$ cat config.mk
export PLATFORM = asap7
export DESIGN_NAME = cpu_control_unit
export DESIGN_NICKNAME = d
export VERILOG_FILES = /design/src/rtl/cpu_ctrl_pkg.sv /design/src/rtl/ctrl_decode.sv /design/src/rtl/cpu_control_unit.sv
export SDC_FILE = /design/constraint.sdc
export NUM_CORES = 1
export LEC_CHECK = 0
export BUFFER_PORTS_ARGS = -buffer_cell BUFx3_ASAP7_75t_R
export CAP_MARGIN = 20
export CORE_MARGIN = 1.5
export CORE_UTILIZATION = 49
export CORNER = BC
export DETAILED_ROUTE_END_ITERATION = 10
export PLACE_DENSITY = 0.9
export SYNTH_ARGS = -nofsm -noshare
export SYNTH_HDL_FRONTEND = slang
export SYNTH_SLANG_ARGS = --single-unit
$ cat constraint.sdc
# times in ps, capacitances in fF
create_clock -name clk -period 170 [get_ports clk]
set_input_delay 25.5 -clock clk [delete_from_list [all_inputs] [get_ports clk]]
set_output_delay 25.5 -clock clk [all_outputs]
set_load 2 [all_outputs]
$ cat src/rtl/cpu_ctrl_pkg.sv
// Shared types for the accumulator CPU control unit:
// FSM states, opcode map and the control-word bundle.
package cpu_ctrl_pkg;

  typedef enum logic [2:0] {
    ST_RST,
    ST_FETCH,
    ST_DECODE,
    ST_EXEC,
    ST_MEM,
    ST_HALT
  } ctrl_state_e;

  localparam logic [2:0] OP_LDA  = 3'b000;
  localparam logic [2:0] OP_STA  = 3'b001;
  localparam logic [2:0] OP_ADD  = 3'b010;
  localparam logic [2:0] OP_MUL  = 3'b011;
  localparam logic [2:0] OP_JMP  = 3'b100;
  localparam logic [2:0] OP_JZ   = 3'b101;
  localparam logic [2:0] OP_LDI  = 3'b110;
  localparam logic [2:0] OP_MISC = 3'b111;

  localparam logic [3:0] SUB_INC = 4'h0;
  localparam logic [3:0] SUB_CMA = 4'h1;
  localparam logic [3:0] SUB_SHR = 4'h2;
  localparam logic [3:0] SUB_SHL = 4'h3;
  localparam logic [3:0] SUB_CLA = 4'h4;
  localparam logic [3:0] SUB_STC = 4'h5;
  localparam logic [3:0] SUB_CLC = 4'h6;
  localparam logic [3:0] SUB_HLT = 4'hF;

  typedef struct packed {
    logic mem_rd;
    logic mem_wr;
    logic ir_on_adr;
    logic pc_on_adr;
    logic data_on_dbus;
    logic dbus_on_data;
    logic alu_on_dbus;
    logic load_ir;
    logic load_pc;
    logic inc;
    logic clr_pc;
    logic load_ac;
    logic increm;
    logic comp;
    logic sr;
    logic sleft;
    logic zero;
    logic ldimm;
    logic add;
    logic mult;
    logic pass;
    logic stcrry;
    logic clrcrry;
    logic halted;
  } ctrl_word_t;

endpackage

$ cat src/rtl/ctrl_decode.sv
// Combinational strobe map from FSM state and IR fields
// to the full datapath control word.
module ctrl_decode
  import cpu_ctrl_pkg::*;
(
  input  ctrl_state_e state,
  input  logic [2:0]  op_code,
  input  logic [3:0]  sub_op,
  input  logic        zeroflagac,
  input  logic        mem_ready,
  output ctrl_word_t  cw
);

  always_comb begin
    cw = '0;
    cw.pc_on_adr    = 1'b1;
    cw.data_on_dbus = 1'b1;
    unique case (state)
      ST_RST: cw.clr_pc = 1'b1;
      ST_FETCH: begin
        cw.mem_rd  = 1'b1;
        cw.load_ir = mem_ready;
        cw.inc     = mem_ready;
      end
      ST_MEM: begin
        cw.ir_on_adr = 1'b1;
        cw.pc_on_adr = 1'b0;
        if (op_code == OP_STA) begin
          cw.mem_wr       = 1'b1;
          cw.pass         = 1'b1;
          cw.alu_on_dbus  = 1'b1;
          cw.dbus_on_data = 1'b1;
          cw.data_on_dbus = 1'b0;
        end else begin
          cw.mem_rd  = 1'b1;
          cw.load_ac = mem_ready;
        end
      end
      ST_EXEC: begin
        unique case (op_code)
          OP_ADD, OP_MUL: begin
            cw.add          = (op_code == OP_ADD);
            cw.mult         = (op_code == OP_MUL);
            cw.alu_on_dbus  = 1'b1;
            cw.dbus_on_data = 1'b1;
            cw.data_on_dbus = 1'b0;
            cw.load_ac      = 1'b1;
          end
          OP_JMP: cw.load_pc = 1'b1;
          OP_JZ:  cw.load_pc = zeroflagac;
          OP_LDI: cw.ldimm   = 1'b1;
          OP_MISC: begin
            case (sub_op)
              SUB_INC: cw.increm  = 1'b1;
              SUB_CMA: cw.comp    = 1'b1;
              SUB_SHR: cw.sr      = 1'b1;
              SUB_SHL: cw.sleft   = 1'b1;
              SUB_CLA: cw.zero    = 1'b1;
              SUB_STC: cw.stcrry  = 1'b1;
              SUB_CLC: cw.clrcrry = 1'b1;
              default: ;
            endcase
          end
          default: ;
        endcase
      end
      ST_HALT: cw.halted = 1'b1;
      default: ;
    endcase
  end

endmodule

$ cat src/rtl/cpu_control_unit.sv
// Multi-cycle control FSM for the 16-bit accumulator CPU,
// including memory handshake timeout into a sticky bus error.
module cpu_control_unit
  import cpu_ctrl_pkg::*;
#(
  parameter int WAIT_LIMIT = 15,
  parameter int CNT_W      = 4
) (
  input  logic       clk,
  input  logic       rst_n,
  input  logic [2:0] op_code,
  input  logic [3:0] sub_op,
  input  logic       zeroflagac,
  input  logic       mem_ready,
  output logic       mem_rd,
  output logic       mem_wr,
  output logic       ir_on_adr,
  output logic       pc_on_adr,
  output logic       data_on_dbus,
  output logic       dbus_on_data,
  output logic       alu_on_dbus,
  output logic       load_ir,
  output logic       load_pc,
  output logic       inc,
  output logic       clr_pc,
  output logic       load_ac,
  output logic       increm,
  output logic       comp,
  output logic       sr,
  output logic       sleft,
  output logic       zero,
  output logic       ldimm,
  output logic       add,
  output logic       mult,
  output logic       pass,
  output logic       stcrry,
  output logic       clrcrry,
  output logic       halted,
  output logic       bus_err
);

  ctrl_state_e state, state_nxt;
  logic [CNT_W-1:0] wait_cnt;
  logic waiting, timeout;
  ctrl_word_t cw;

  assign waiting = ((state == ST_FETCH) || (state == ST_MEM)) && !mem_ready;
  assign timeout = waiting && (wait_cnt == CNT_W'(WAIT_LIMIT - 1));

  always_comb begin
    state_nxt = state;
    unique case (state)
      ST_RST:   state_nxt = ST_FETCH;
      ST_FETCH: begin
        if (timeout)        state_nxt = ST_HALT;
        else if (mem_ready) state_nxt = ST_DECODE;
      end
      ST_DECODE: begin
        if (op_code == OP_LDA || op_code == OP_STA)
          state_nxt = ST_MEM;
        else
          state_nxt = ST_EXEC;
      end
      ST_MEM: begin
        if (timeout)        state_nxt = ST_HALT;
        else if (mem_ready) state_nxt = ST_FETCH;
      end
      ST_EXEC: begin
        if (op_code == OP_MISC && sub_op == SUB_HLT)
          state_nxt = ST_HALT;
        else
          state_nxt = ST_FETCH;
      end
      ST_HALT:  state_nxt = ST_HALT;
      default:  state_nxt = ST_RST;
    endcase
  end

  always_ff @(posedge clk or negedge rst_n) begin
    if (!rst_n) begin
      state    <= ST_RST;
      wait_cnt <= '0;
      bus_err  <= 1'b0;
    end else begin
      state <= state_nxt;
      if (state_nxt != state || !waiting)
        wait_cnt <= '0;
      else
        wait_cnt <= wait_cnt + 1'b1;
      if (timeout)
        bus_err <= 1'b1;
    end
  end

  ctrl_decode u_decode (
    .state      (state),
    .op_code    (op_code),
    .sub_op     (sub_op),
    .zeroflagac (zeroflagac),
    .mem_ready  (mem_ready),
    .cw         (cw)
  );

  assign mem_rd       = cw.mem_rd;
  assign mem_wr       = cw.mem_wr;
  assign ir_on_adr    = cw.ir_on_adr;
  assign pc_on_adr    = cw.pc_on_adr;
  assign data_on_dbus = cw.data_on_dbus;
  assign dbus_on_data = cw.dbus_on_data;
  assign alu_on_dbus  = cw.alu_on_dbus;
  assign load_ir      = cw.load_ir;
  assign load_pc      = cw.load_pc;
  assign inc          = cw.inc;
  assign clr_pc       = cw.clr_pc;
  assign load_ac      = cw.load_ac;
  assign increm       = cw.increm;
  assign comp         = cw.comp;
  assign sr           = cw.sr;
  assign sleft        = cw.sleft;
  assign zero         = cw.zero;
  assign ldimm        = cw.ldimm;
  assign add          = cw.add;
  assign mult         = cw.mult;
  assign pass         = cw.pass;
  assign stcrry       = cw.stcrry;
  assign clrcrry      = cw.clrcrry;
  assign halted       = cw.halted;

endmodule

$ cat asap7_excerpts/config.mk
# Some lines of asap7/config.mk
# A value set with ?= is a default, which the design's own settings replace.
export DONT_USE_CELLS          = *x1p*_ASAP7* *xp*_ASAP7*
export DONT_USE_CELLS          += SDF* ICG*
export IO_PLACER_H             ?= M4
export IO_PLACER_V             ?= M5
export PLACE_DENSITY ?= 0.60
export MIN_ROUTING_LAYER       ?= M2
export MIN_CLK_ROUTING_LAYER   ?= M4
export MAX_ROUTING_LAYER       ?= M7
$ cat asap7_excerpts/tech.lef
# Some lines of asap7/lef/asap7_tech_1x_201209.lef
LAYER M1
  TYPE ROUTING ;
  DIRECTION VERTICAL ;
  PITCH 0.036 ;
  WIDTH 0.018 ;
END M1
LAYER M2
  TYPE ROUTING ;
  DIRECTION HORIZONTAL ;
  WIDTH 0.018 ;
  PITCH 0.045 0.036 ;
END M2
LAYER M3
  TYPE ROUTING ;
  DIRECTION VERTICAL ;
  PITCH 0.036 ;
  WIDTH 0.018 ;
END M3
LAYER M4
  TYPE ROUTING ;
  DIRECTION HORIZONTAL ;
  PITCH 0.048 ;
  WIDTH 0.024 ;
END M4
LAYER M5
  TYPE ROUTING ;
  DIRECTION VERTICAL ;
  PITCH 0.048 ;
  WIDTH 0.024 ;
END M5
LAYER M6
  TYPE ROUTING ;
  DIRECTION HORIZONTAL ;
  PITCH 0.064 ;
  WIDTH 0.032 ;
END M6
LAYER M7
  TYPE ROUTING ;
  DIRECTION VERTICAL ;
  PITCH 0.064 ;
  WIDTH 0.032 ;
  TYPE ROUTING ;
  DIRECTION VERTICAL ;
END M7
# Some lines of asap7/lef/asap7sc7p5t_28_R_1x_220121a.lef
SITE asap7sc7p5t
  CLASS CORE ;
  SIZE 0.054 BY 0.270 ;
END asap7sc7p5t
$ cat asap7_excerpts/setRC.tcl
# Some lines of asap7/setRC.tcl
# kohm/um and fF/um, for estimates until the routed wires are extracted.
set_layer_rc -layer M2 -resistance 4.62311E-02 -capacitance 1.84542E-01
set_layer_rc -layer M3 -resistance 3.63251E-02 -capacitance 1.53955E-01
set_layer_rc -layer M4 -resistance 2.03083E-02 -capacitance 1.89434E-01
set_layer_rc -layer M5 -resistance 1.93005E-02 -capacitance 1.71593E-01
set_layer_rc -layer M6 -resistance 1.18619E-02 -capacitance 1.76146E-01
set_layer_rc -layer M7 -resistance 1.25311E-02 -capacitance 1.47030E-01
set_wire_rc -signal -resistance 3.23151E-02 -capacitance 1.73323E-01
set_wire_rc -clock -resistance 5.13971E-02 -capacitance 1.44549E-01
$ cat asap7_excerpts/cells.lib
/* An excerpt, not the whole library; the values are those that the flow read. Cells: for some kinds
   of gate, the type with the most instances after synthesis. Some cells of the worst setup path
   after synthesis are included. Delay tables are given for some arcs of that path, cut to the rows
   and columns near its slews and loads. Further tables are examples, with their first few index
   points only. Units and nominal conditions, the same in each file, are given once. Everything else
   is left out. */
/* asap7/lib/NLDM/asap7sc7p5t_INVBUF_RVT_FF_nldm_220122.lib.gz */
library (asap7sc7p5t_INVBUF_RVT_FF_nldm_211120) {
  delay_model : table_lookup;
  capacitive_load_unit (1,ff);
  leakage_power_unit : "1pW";
  time_unit : "1ps";
  voltage_unit : "1V";
  nom_temperature : 0;
  nom_voltage : 0.77;
  operating_conditions (PVT_0P77V_0C) {
    process : 1;
    temperature : 0;
    voltage : 0.77;
  }
  lu_table_template (delay_template_7x7_x1) {
    variable_1 : input_net_transition;
    variable_2 : total_output_net_capacitance;
  }
  cell (BUFx6f_ASAP7_75t_R) {
    area : 0.1458;
    pin (Y) {
      direction : output;
      function : "A";
      timing () {
        related_pin : "A";
        timing_sense : positive_unate;
        timing_type : combinational;
        cell_rise (delay_template_7x7_x1) {
          index_1 ("10, 20");
          index_2 ("2.88, 5.76, 11.52");
          values ( \
            "12.7552, 14.4453, 17.3573", \
            "15.2904, 17.0001, 19.9247" \
          );
        }
      }
    }
    pin (A) {
      direction : input;
      capacitance : 1.33316;
      rise_capacitance : 1.33316;
      fall_capacitance : 1.32962;
    }
  }
  cell (INVx1_ASAP7_75t_R) {
    area : 0.04374;
    leakage_power () {
      value : 32.6162;
    }
    pin (Y) {
      direction : output;
      function : "!A";
    }
    pin (A) {
      direction : input;
      capacitance : 0.683716;
      rise_capacitance : 0.683678;
      fall_capacitance : 0.683716;
    }
  }
  cell (INVx2_ASAP7_75t_R) {
    area : 0.05832;
    pin (Y) {
      direction : output;
      function : "!A";
      timing () {
        related_pin : "A";
        timing_sense : negative_unate;
        timing_type : combinational;
        cell_rise (delay_template_7x7_x1) {
          index_1 ("20, 40");
          index_2 ("2.88, 5.76");
          values ( \
            "11.2629, 15.8389", \
            "14.9511, 21.1601" \
          );
        }
      }
    }
    pin (A) {
      direction : input;
      capacitance : 1.32045;
      rise_capacitance : 1.31949;
      fall_capacitance : 1.32045;
    }
  }
}
/* asap7/lib/NLDM/asap7sc7p5t_SIMPLE_RVT_FF_nldm_211120.lib.gz */
library (asap7sc7p5t_SIMPLE_RVT_FF_nldm_250407) {
  lu_table_template (delay_template_7x7) {
    variable_1 : input_net_transition;
    variable_2 : total_output_net_capacitance;
  }
  cell (AND3x1_ASAP7_75t_R) {
    area : 0.08748;
    cell_leakage_power : 64.4823;
    leakage_power () {
      value : 64.4823;
    }
    pin (Y) {
      direction : output;
      function : "(A * B * C)";
    }
    pin (A) {
      direction : input;
      capacitance : 0.653322;
      rise_capacitance : 0.652422;
      fall_capacitance : 0.653322;
    }
    pin (B) {
      direction : input;
      capacitance : 0.612447;
      rise_capacitance : 0.612447;
      fall_capacitance : 0.601276;
    }
    pin (C) {
      direction : input;
      capacitance : 0.645417;
      rise_capacitance : 0.645417;
      fall_capacitance : 0.633478;
    }
  }
  cell (NAND2x1_ASAP7_75t_R) {
    area : 0.08748;
    cell_leakage_power : 73.0228;
    leakage_power () {
      value : 73.0228;
    }
    pin (Y) {
      direction : output;
      function : "(!A) + (!B)";
    }
    pin (A) {
      direction : input;
      capacitance : 1.07898;
      rise_capacitance : 1.07898;
      fall_capacitance : 1.04531;
    }
    pin (B) {
      direction : input;
      capacitance : 1.08055;
      rise_capacitance : 1.07894;
      fall_capacitance : 1.08055;
    }
  }
  cell (NOR2x2_ASAP7_75t_R) {
    area : 0.1458;
    pin (Y) {
      direction : output;
      function : "(!A * !B)";
      timing () {
        related_pin : "A";
        timing_sense : negative_unate;
        timing_type : combinational;
        cell_fall (delay_template_7x7) {
          index_1 ("10, 20, 40");
          index_2 ("1.44, 2.88, 5.76, 11.52");
          values ( \
            "8.44666, 10.2645, 13.7471, 20.5541", \
            "10.7156, 13.02, 16.8879, 23.7455", \
            "13.7775, 16.8085, 21.8272, 29.9906" \
          );
        }
      }
    }
    pin (A) {
      direction : input;
      capacitance : 2.10831;
      rise_capacitance : 2.03878;
      fall_capacitance : 2.10831;
    }
    pin (B) {
      direction : input;
      capacitance : 2.22658;
      rise_capacitance : 2.22658;
      fall_capacitance : 2.22236;
    }
  }
}
/* asap7/lib/NLDM/asap7sc7p5t_SEQ_RVT_FF_nldm_220123.lib */
library (asap7sc7p5t_SEQ_RVT_FF_nldm_220123) {
  lu_table_template (delay_template_7x7) {
    variable_1 : input_net_transition;
    variable_2 : total_output_net_capacitance;
  }
  power_lut_template (passive_power_template_7x1) {
    variable_1 : input_transition_time;
  }
  cell (DFFASRHQNx1_ASAP7_75t_R) {
    area : 0.37908;
    leakage_power () {
      value : 190.671;
    }
    pin (QN) {
      direction : output;
      function : "IQN";
      timing () {
        related_pin : "CLK";
        timing_sense : non_unate;
        timing_type : rising_edge;
        cell_fall (delay_template_7x7) {
          index_1 ("5, 10");
          index_2 ("1.44, 2.88, 5.76");
          values ( \
            "40.4407, 46.7566, 56.3899", \
            "41.9779, 48.2945, 57.9249" \
          );
        }
      }
    }
    pin (CLK) {
      direction : input;
      capacitance : 0.503152;
      rise_capacitance : 0.503152;
      fall_capacitance : 0.502958;
      internal_power () {
        when : "(!D * !RESETN * !SETN * !QN)";
        rise_power (passive_power_template_7x1) {
          index_1 ("5, 10, 20");
          values ( \
            "0.3345, 0.32966, 0.324972" \
          );
        }
      }
    }
    pin (D) {
      direction : input;
      capacitance : 0.623429;
      rise_capacitance : 0.623429;
      fall_capacitance : 0.620511;
    }
    pin (RESETN) {
      direction : input;
      capacitance : 0.802909;
      rise_capacitance : 0.802909;
      fall_capacitance : 0.800303;
    }
    pin (SETN) {
      direction : input;
      capacitance : 1.16446;
      rise_capacitance : 1.16211;
      fall_capacitance : 1.16446;
    }
    ff (IQN,IQNN) {
      clear : "!SETN";
      clocked_on : "CLK";
      next_state : "!D";
      preset : "!RESETN";
    }
  }
}
# Word-level counts from Yosys, hierarchy flattened
# Index checks and enable logic that the tools add are counted.
[totals] regBits=8
[classes] mux=37 n_addsub=1 reduce_logical=12 n_eq_ne=21
[op_table] op="$mux W3" n=9
[op_table] op="$eq A3 B3 Y1 const B" n=6
[op_table] op="$pmux W3 S6" n=1
[op_table] op="$mux W1" n=17
[op_table] op="$eq A3 B2 Y1 const B" n=4
[op_table] op="$eq A4 B3 Y1 const B" n=3
[op_table] op="$eq A4 B2 Y1 const B" n=2
[op_table] op="$eq A4 B4 Y1 const B" n=2
[op_table] op="$mux W8" n=1
[op_table] op="$eq A3 B1 Y1 const B" n=2
[op_table] op="$logic_not A3 Y1" n=2
[op_table] op="$mux W2" n=3
[op_table] op="$pmux W1 S2" n=3
[op_table] op="$pmux W3 S2" n=1
[op_table] op="$mux W5" n=1
[op_table] op="$add A4 B1 Y4 const B" n=1
[op_table] op="$eq A4 B1 Y1 const B" n=1
[op_table] op="$logic_not A4 Y1" n=1
[op_table] op="$mux W4" n=1
[op_table] op="$logic_and A1 B1 Y1" n=3
[op_table] op="$logic_or A1 B1 Y1" n=3
[op_table] op="$ne A3 B3 Y1" n=1
[op_table] op="$logic_not A1 Y1" n=2
[op_table] op="$reduce_or A2 Y1" n=1

# Depth between registers and ports, before layout
[logic_depth] word_depth=9 ltp_mapped=7 mapped_depth_nobuf=5

# Modules after synthesis
# A second synthesis with hierarchy kept.
[unflattened] hier_cells=108 area_unflattened_um2=11.883
[modules_own_cells] module="cpu_control_unit" instances=1 area_each_um2=7.640 cells_per_inst=56 seq_area_each_um2=3.033
[modules_own_cells] module="ctrl_decode" instances=1 area_each_um2=4.243 cells_per_inst=52 seq_area_each_um2=0.000

# Worst setup path after synthesis
# OpenSTA, ideal clock, no wires.
[synth_path] kind="reg-to-output" from="reg state[1]" to="out dbus_on_data" arrival_time_ps=154.3 n_path_buf=2 path_stages_with_launch=7 path_slack_ps=-9.8 required_time_ps=144.5 path_cell_list="DFFASRHQNx1 -> INVx2 -> OR3x1 -> BUFx6f -> NOR2x2 -> AO21x2 -> BUFx2"
[synth_between] elab_chain_len=2 word_cells_on_any_way=3 cone_classes="eq/ne (2); mux (1)"
[synth_rtl] item="from (decl)" line_no="cpu_control_unit.sv:42" text="ctrl_state_e state, state_nxt;"
[synth_rtl] item="from (signal assigned)" line_no="cpu_control_unit.sv:85" text="state <= state_nxt;"
[synth_rtl] item="$eq A3 B2 Y1 or $eq A3 B3 Y1 (tied branches)" line_no="ctrl_decode.sv:18" text="unique case (state)"
[synth_rtl] item="$pmux W3 S2 (*)" line_no="ctrl_decode.sv:18"
[synth_rtl] item="to (decl)" line_no="cpu_control_unit.sv:20" text="output logic dbus_on_data,"
# Every way passes the cells marked *; elsewhere a longest branch is shown, timed or not.

# Worst setup path in the final report
[layout_path] from="reg state[1]" to="out comp"
[layout_between] elab_chain_len=2
[layout_rtl] item="$eq A3 B2 Y1" line_no="ctrl_decode.sv:18"
[layout_rtl] item="$mux W8" line_no="ctrl_decode.sv:18"
[layout_rtl] item="to (decl)" line_no="cpu_control_unit.sv:28" text="output logic comp,"
# No other way between the ends.

# Use of the excerpt's cells after synthesis
[synth_cell_usage] cell_type="DFFASRHQNx1" n=8 total_area_um2=3.033
[synth_cell_usage] cell_type="NAND2x1" n=8 total_area_um2=0.700
[synth_cell_usage] cell_type="INVx1" n=8 total_area_um2=0.350
[synth_cell_usage] cell_type="AND3x1" n=7 total_area_um2=0.612
[synth_cell_usage] cell_type="BUFx6f" n=6 total_area_um2=0.875
[synth_cell_usage] cell_type="INVx2" n=5 total_area_um2=0.292
[synth_cell_usage] cell_type="NOR2x2" n=1 total_area_um2=0.146
[synth_cell_usage] cell_type="other types (22)" n=52 total_area_um2=5.176
[synth_cell_usage] cell_type="total" n=95 total_area_um2=11.183

# Cell delays on the worst setup path before layout
# OpenSTA, ideal clock, no wires.
[synth_launch] kind="reg-to-output" launch_clock_arrival_ps=0.0
[synth_path_arcs] cell_type="DFFASRHQNx1" arc="CLK->QN" edges="rise->fall" in_slew_ps=0.0 load_cap_fF=5.09 cell_delay_ps=52.6 t_out_ps=52.6
[synth_path_arcs] cell_type="INVx2" arc="A->Y" edges="fall->rise" in_slew_ps=37.3 load_cap_fF=4.37 cell_delay_ps=17.6 t_out_ps=70.2
[synth_path_arcs] cell_type="OR3x1" arc="C->Y" edges="rise->rise" in_slew_ps=21.6 load_cap_fF=1.33 cell_delay_ps=16.8 t_out_ps=87.0
[synth_path_arcs] cell_type="BUFx6f" arc="A->Y" edges="rise->rise" in_slew_ps=10.7 load_cap_fF=6.69 cell_delay_ps=15.1 t_out_ps=102.1
[synth_path_arcs] cell_type="NOR2x2" arc="A->Y" edges="rise->fall" in_slew_ps=10.1 load_cap_fF=3.21 cell_delay_ps=10.7 t_out_ps=112.8
[synth_path_arcs] cell_type="AO21x2" arc="B->Y" edges="fall->fall" in_slew_ps=15.0 load_cap_fF=3.90 cell_delay_ps=24.4 t_out_ps=137.1
[synth_path_arcs] cell_type="BUFx2" arc="A->Y" edges="fall->fall" in_slew_ps=14.1 load_cap_fF=2.00 cell_delay_ps=17.2 t_out_ps=154.3
[synth_capture] arrival_time_ps=154.3 required_time_ps=144.5 path_slack_ps=-9.8

==> run_results.csv <==
group,metric,value,unit
floorplanning,die_x,7.78,um
power,ir_worst_vdd,14.2,mV
timing,min_period_over_period,119,%
setup_path,endpoint_kind,"output pin",
clock_network,clk_latency,28,ps
timing,setup_ws,-32.3,ps
clock_network,clk_pin_slew,11,ps
setup_path,cpMaxStageDelayCell,"DFFASRHQNx1",
timing,drv_slew,0,
timing,setup-violations-final,30,
timing,hold_viol,0,
timing,worstMarginPinSlew,38.0,ps
layout,layout_common_cells,"BUFx3, BUFx6f, INVx1, DFFASRHQNx1, TIEHIx1",
layout,syn2layout_area_growth,61.9,%
timing,rsz0062_at_grt,"yes",
route,wl_per_cell,1.77,um
floorplanning,dieArea,60.5,um2
floorplanning,ios,36,
floorplanning,row_count,17,
setup_path,crit_type,"reg2out",
setup_path,startpoint_type,"flip-flop",
setup_path,critPathMaxStageDelay,53,ps
route,drtIter0Drc,26,
clock_network,numCtsBuffers,3,
synth,syn_inst,95,
timing,hold_slack,2.81,ps
floorplanning,dieHeight,7.78,um
clock_network,clock_sinks,8,
global_route,grt_max_degree,11,
power,power.total,0.556,mW
floorplanning,start_util,51.3,%
placed_design,place_area,16.1,um2
floorplanning,core-area,21.8,um2
global_route,grt_pass1_wl,529,um
layout,layout.nets,171,
power,cellLeakagePower,13.3,nW
setup_path,crit_fanout,4,
layout,antennaDiodeCount,0,
synth,ys_warn_count,1,
global_route,grt_remaining_overflow,0,
route,drc,0,
power,powerDensity,30700,mW/mm2
synth,synth_seq_cells,8,
synth,seq_area_frac_synth,27.1,%
timing,skew,1.57,ps
layout,final_area,18.1,um2
timing,fmax,4940,MHz
setup_path,cp.arrival,177,ps
run,maxCapViolCount,0,
clock_network,htreeDepth,1,
synth,avgSynthCellArea,0.118,um2
placed_design,hpwl,245,um
route,drt-total-wl,340,um
timing,fin_crit,202,ps
clock_network,cts_tree,"done",
synth,yosysUniqueCellTypes,29,
status,failed_checks,"setup timing",
synth,synth_area,11.2,um2
layout,final_common_cell,"BUFx3",
global_route,first_global_vias,1119,
route,ant_nets,0,
route,firstDrtPassIters,2,
placed_design,gp_congestion,0.525,
global_route,grt_usage,6.93,%
route,viasPerCell,5.94,
placed_design,numPortBuffers,35,
hold_path,hp-class,"in2async",
clock_network,cts-root-buf,"BUFx2",
status,status,"finished with violations",
clock_network,clk_path_buf_depth,2,
setup_path,required,145,ps
setup_path,path_cells,"OR3x1 -> OR3x2 -> INVx2 -> AND3x4 -> BUFx6f",
layout,layout-drive-gt1-share,59.5,%
timing,max_slew_margin,88.1,%
route,vias,1141,
-- power breakdown --
part           switching [mW]  internal (mW)  total, mW
sequential             0.0173         0.0813     0.0986
combinational           0.182          0.228      0.410
clock                  0.0236         0.0236     0.0472
total                   0.223          0.333      0.556
-- kinds of logic after synthesis --
family / Yosys count / synth area share [%]
compound gates: 13 / 13.7
xor+xnor: 2 / 2.87
buf+inv: 24 / 16.8
flops: 8 / 27.1
other cells: 1 / 0.391
simple gates: 47 / 39.1
-- layout make-up --
cell class,count,area [um2]
multi-input cells,62,6.63
clock buffers,3,0.219
well taps,34,0.991
flip-flops and latches,8,3.03
fillers,97,3.70
tie cells,8,0.350
inverters,15,0.802
repair buffers,62,6.08
-- sequential cells by signal, summed over array words and instances (netlist names) --
register and cells:
bus_err 1, wait_cnt 4, state 3
-- cell usage after synthesis (all sizes together) --
library cell	count	area share (%)
AND2	5	3.9
AND3	10	8.2
AND4	4	3.7
AND5	2	2.1
AO21	3	2.5
AO32	1	1.0
AOI21	1	1.0
AOI221	1	1.8
BUF	9	9.8
DFFASRHQN	8	27
INV	15	7.0
NAND2	8	6.3
NOR2	7	6.0
OA21	2	1.8
OA211	1	1.0
OAI21	3	3.1
OAI22	1	1.3
OR2	2	1.6
OR3	7	5.6
OR4	2	1.8
TIEHI	1	0.39
XOR2	2	2.9
-- worst max-delay path, delay by kind of cell, from the launching register on --
kind          cells  cell delay (ps)
buf+inv           2               21
flops             1               53
simple gates      3               74
-- metal layers --
layer  GRT usage, %  part of all wire, %  wire [um]
M5             2.61                  4.7         16
M6                0                    0          0
M4             2.85                   12         40
M3             15.4                   53        179
M2             12.7                   31        104
M7                0                    0          0
-- final timing paths --
path | slack, ps | cells after the start | to | start
setup / recovery | -32 | 5 | comp | state[1]$_DFF_PN0_
hold / removal | 3 | 2 | wait_cnt[1]$_DFF_PN0_ | rst_n
setup reg to reg | -10 | 7 | state[0]$_DFF_PN0_ | state[2]$_DFF_PN0_
hold reg to reg | 39 | 1 | bus_err$_DFFE_PN0P_ | bus_err$_DFFE_PN0P_
max in group asynchronous | 155 | 2 | wait_cnt[0]$_DFF_PN0_ | rst_n
min in group clk | 34 | 3 | state[2]$_DFF_PN0_ | mem_ready
-- through the flow --
step	utilization, %	cells	TNS, ps	setup slack (ps)
floorplan	-	102	-10.5	-8.02
global placement	73.7	178	-2.06	-1.88
detailed placement	73.7	178	-9.56	-4.42
CTS	80.3	188	-514	-29.6
global route	83.0	192	-722	-36.5
finish	83.0	192	-591	-32.3
-- what timing repair did --
item | in CTS | in global routing
hold buffers | 1 | 0
resized for setup | 15 | 5
setup endpoints to repair | 23 | 30
setup buffers | 7 | 4
pin swaps | 10 | 5
hold endpoints to repair | 8 | 0
(Power assumes the default switching activity.)
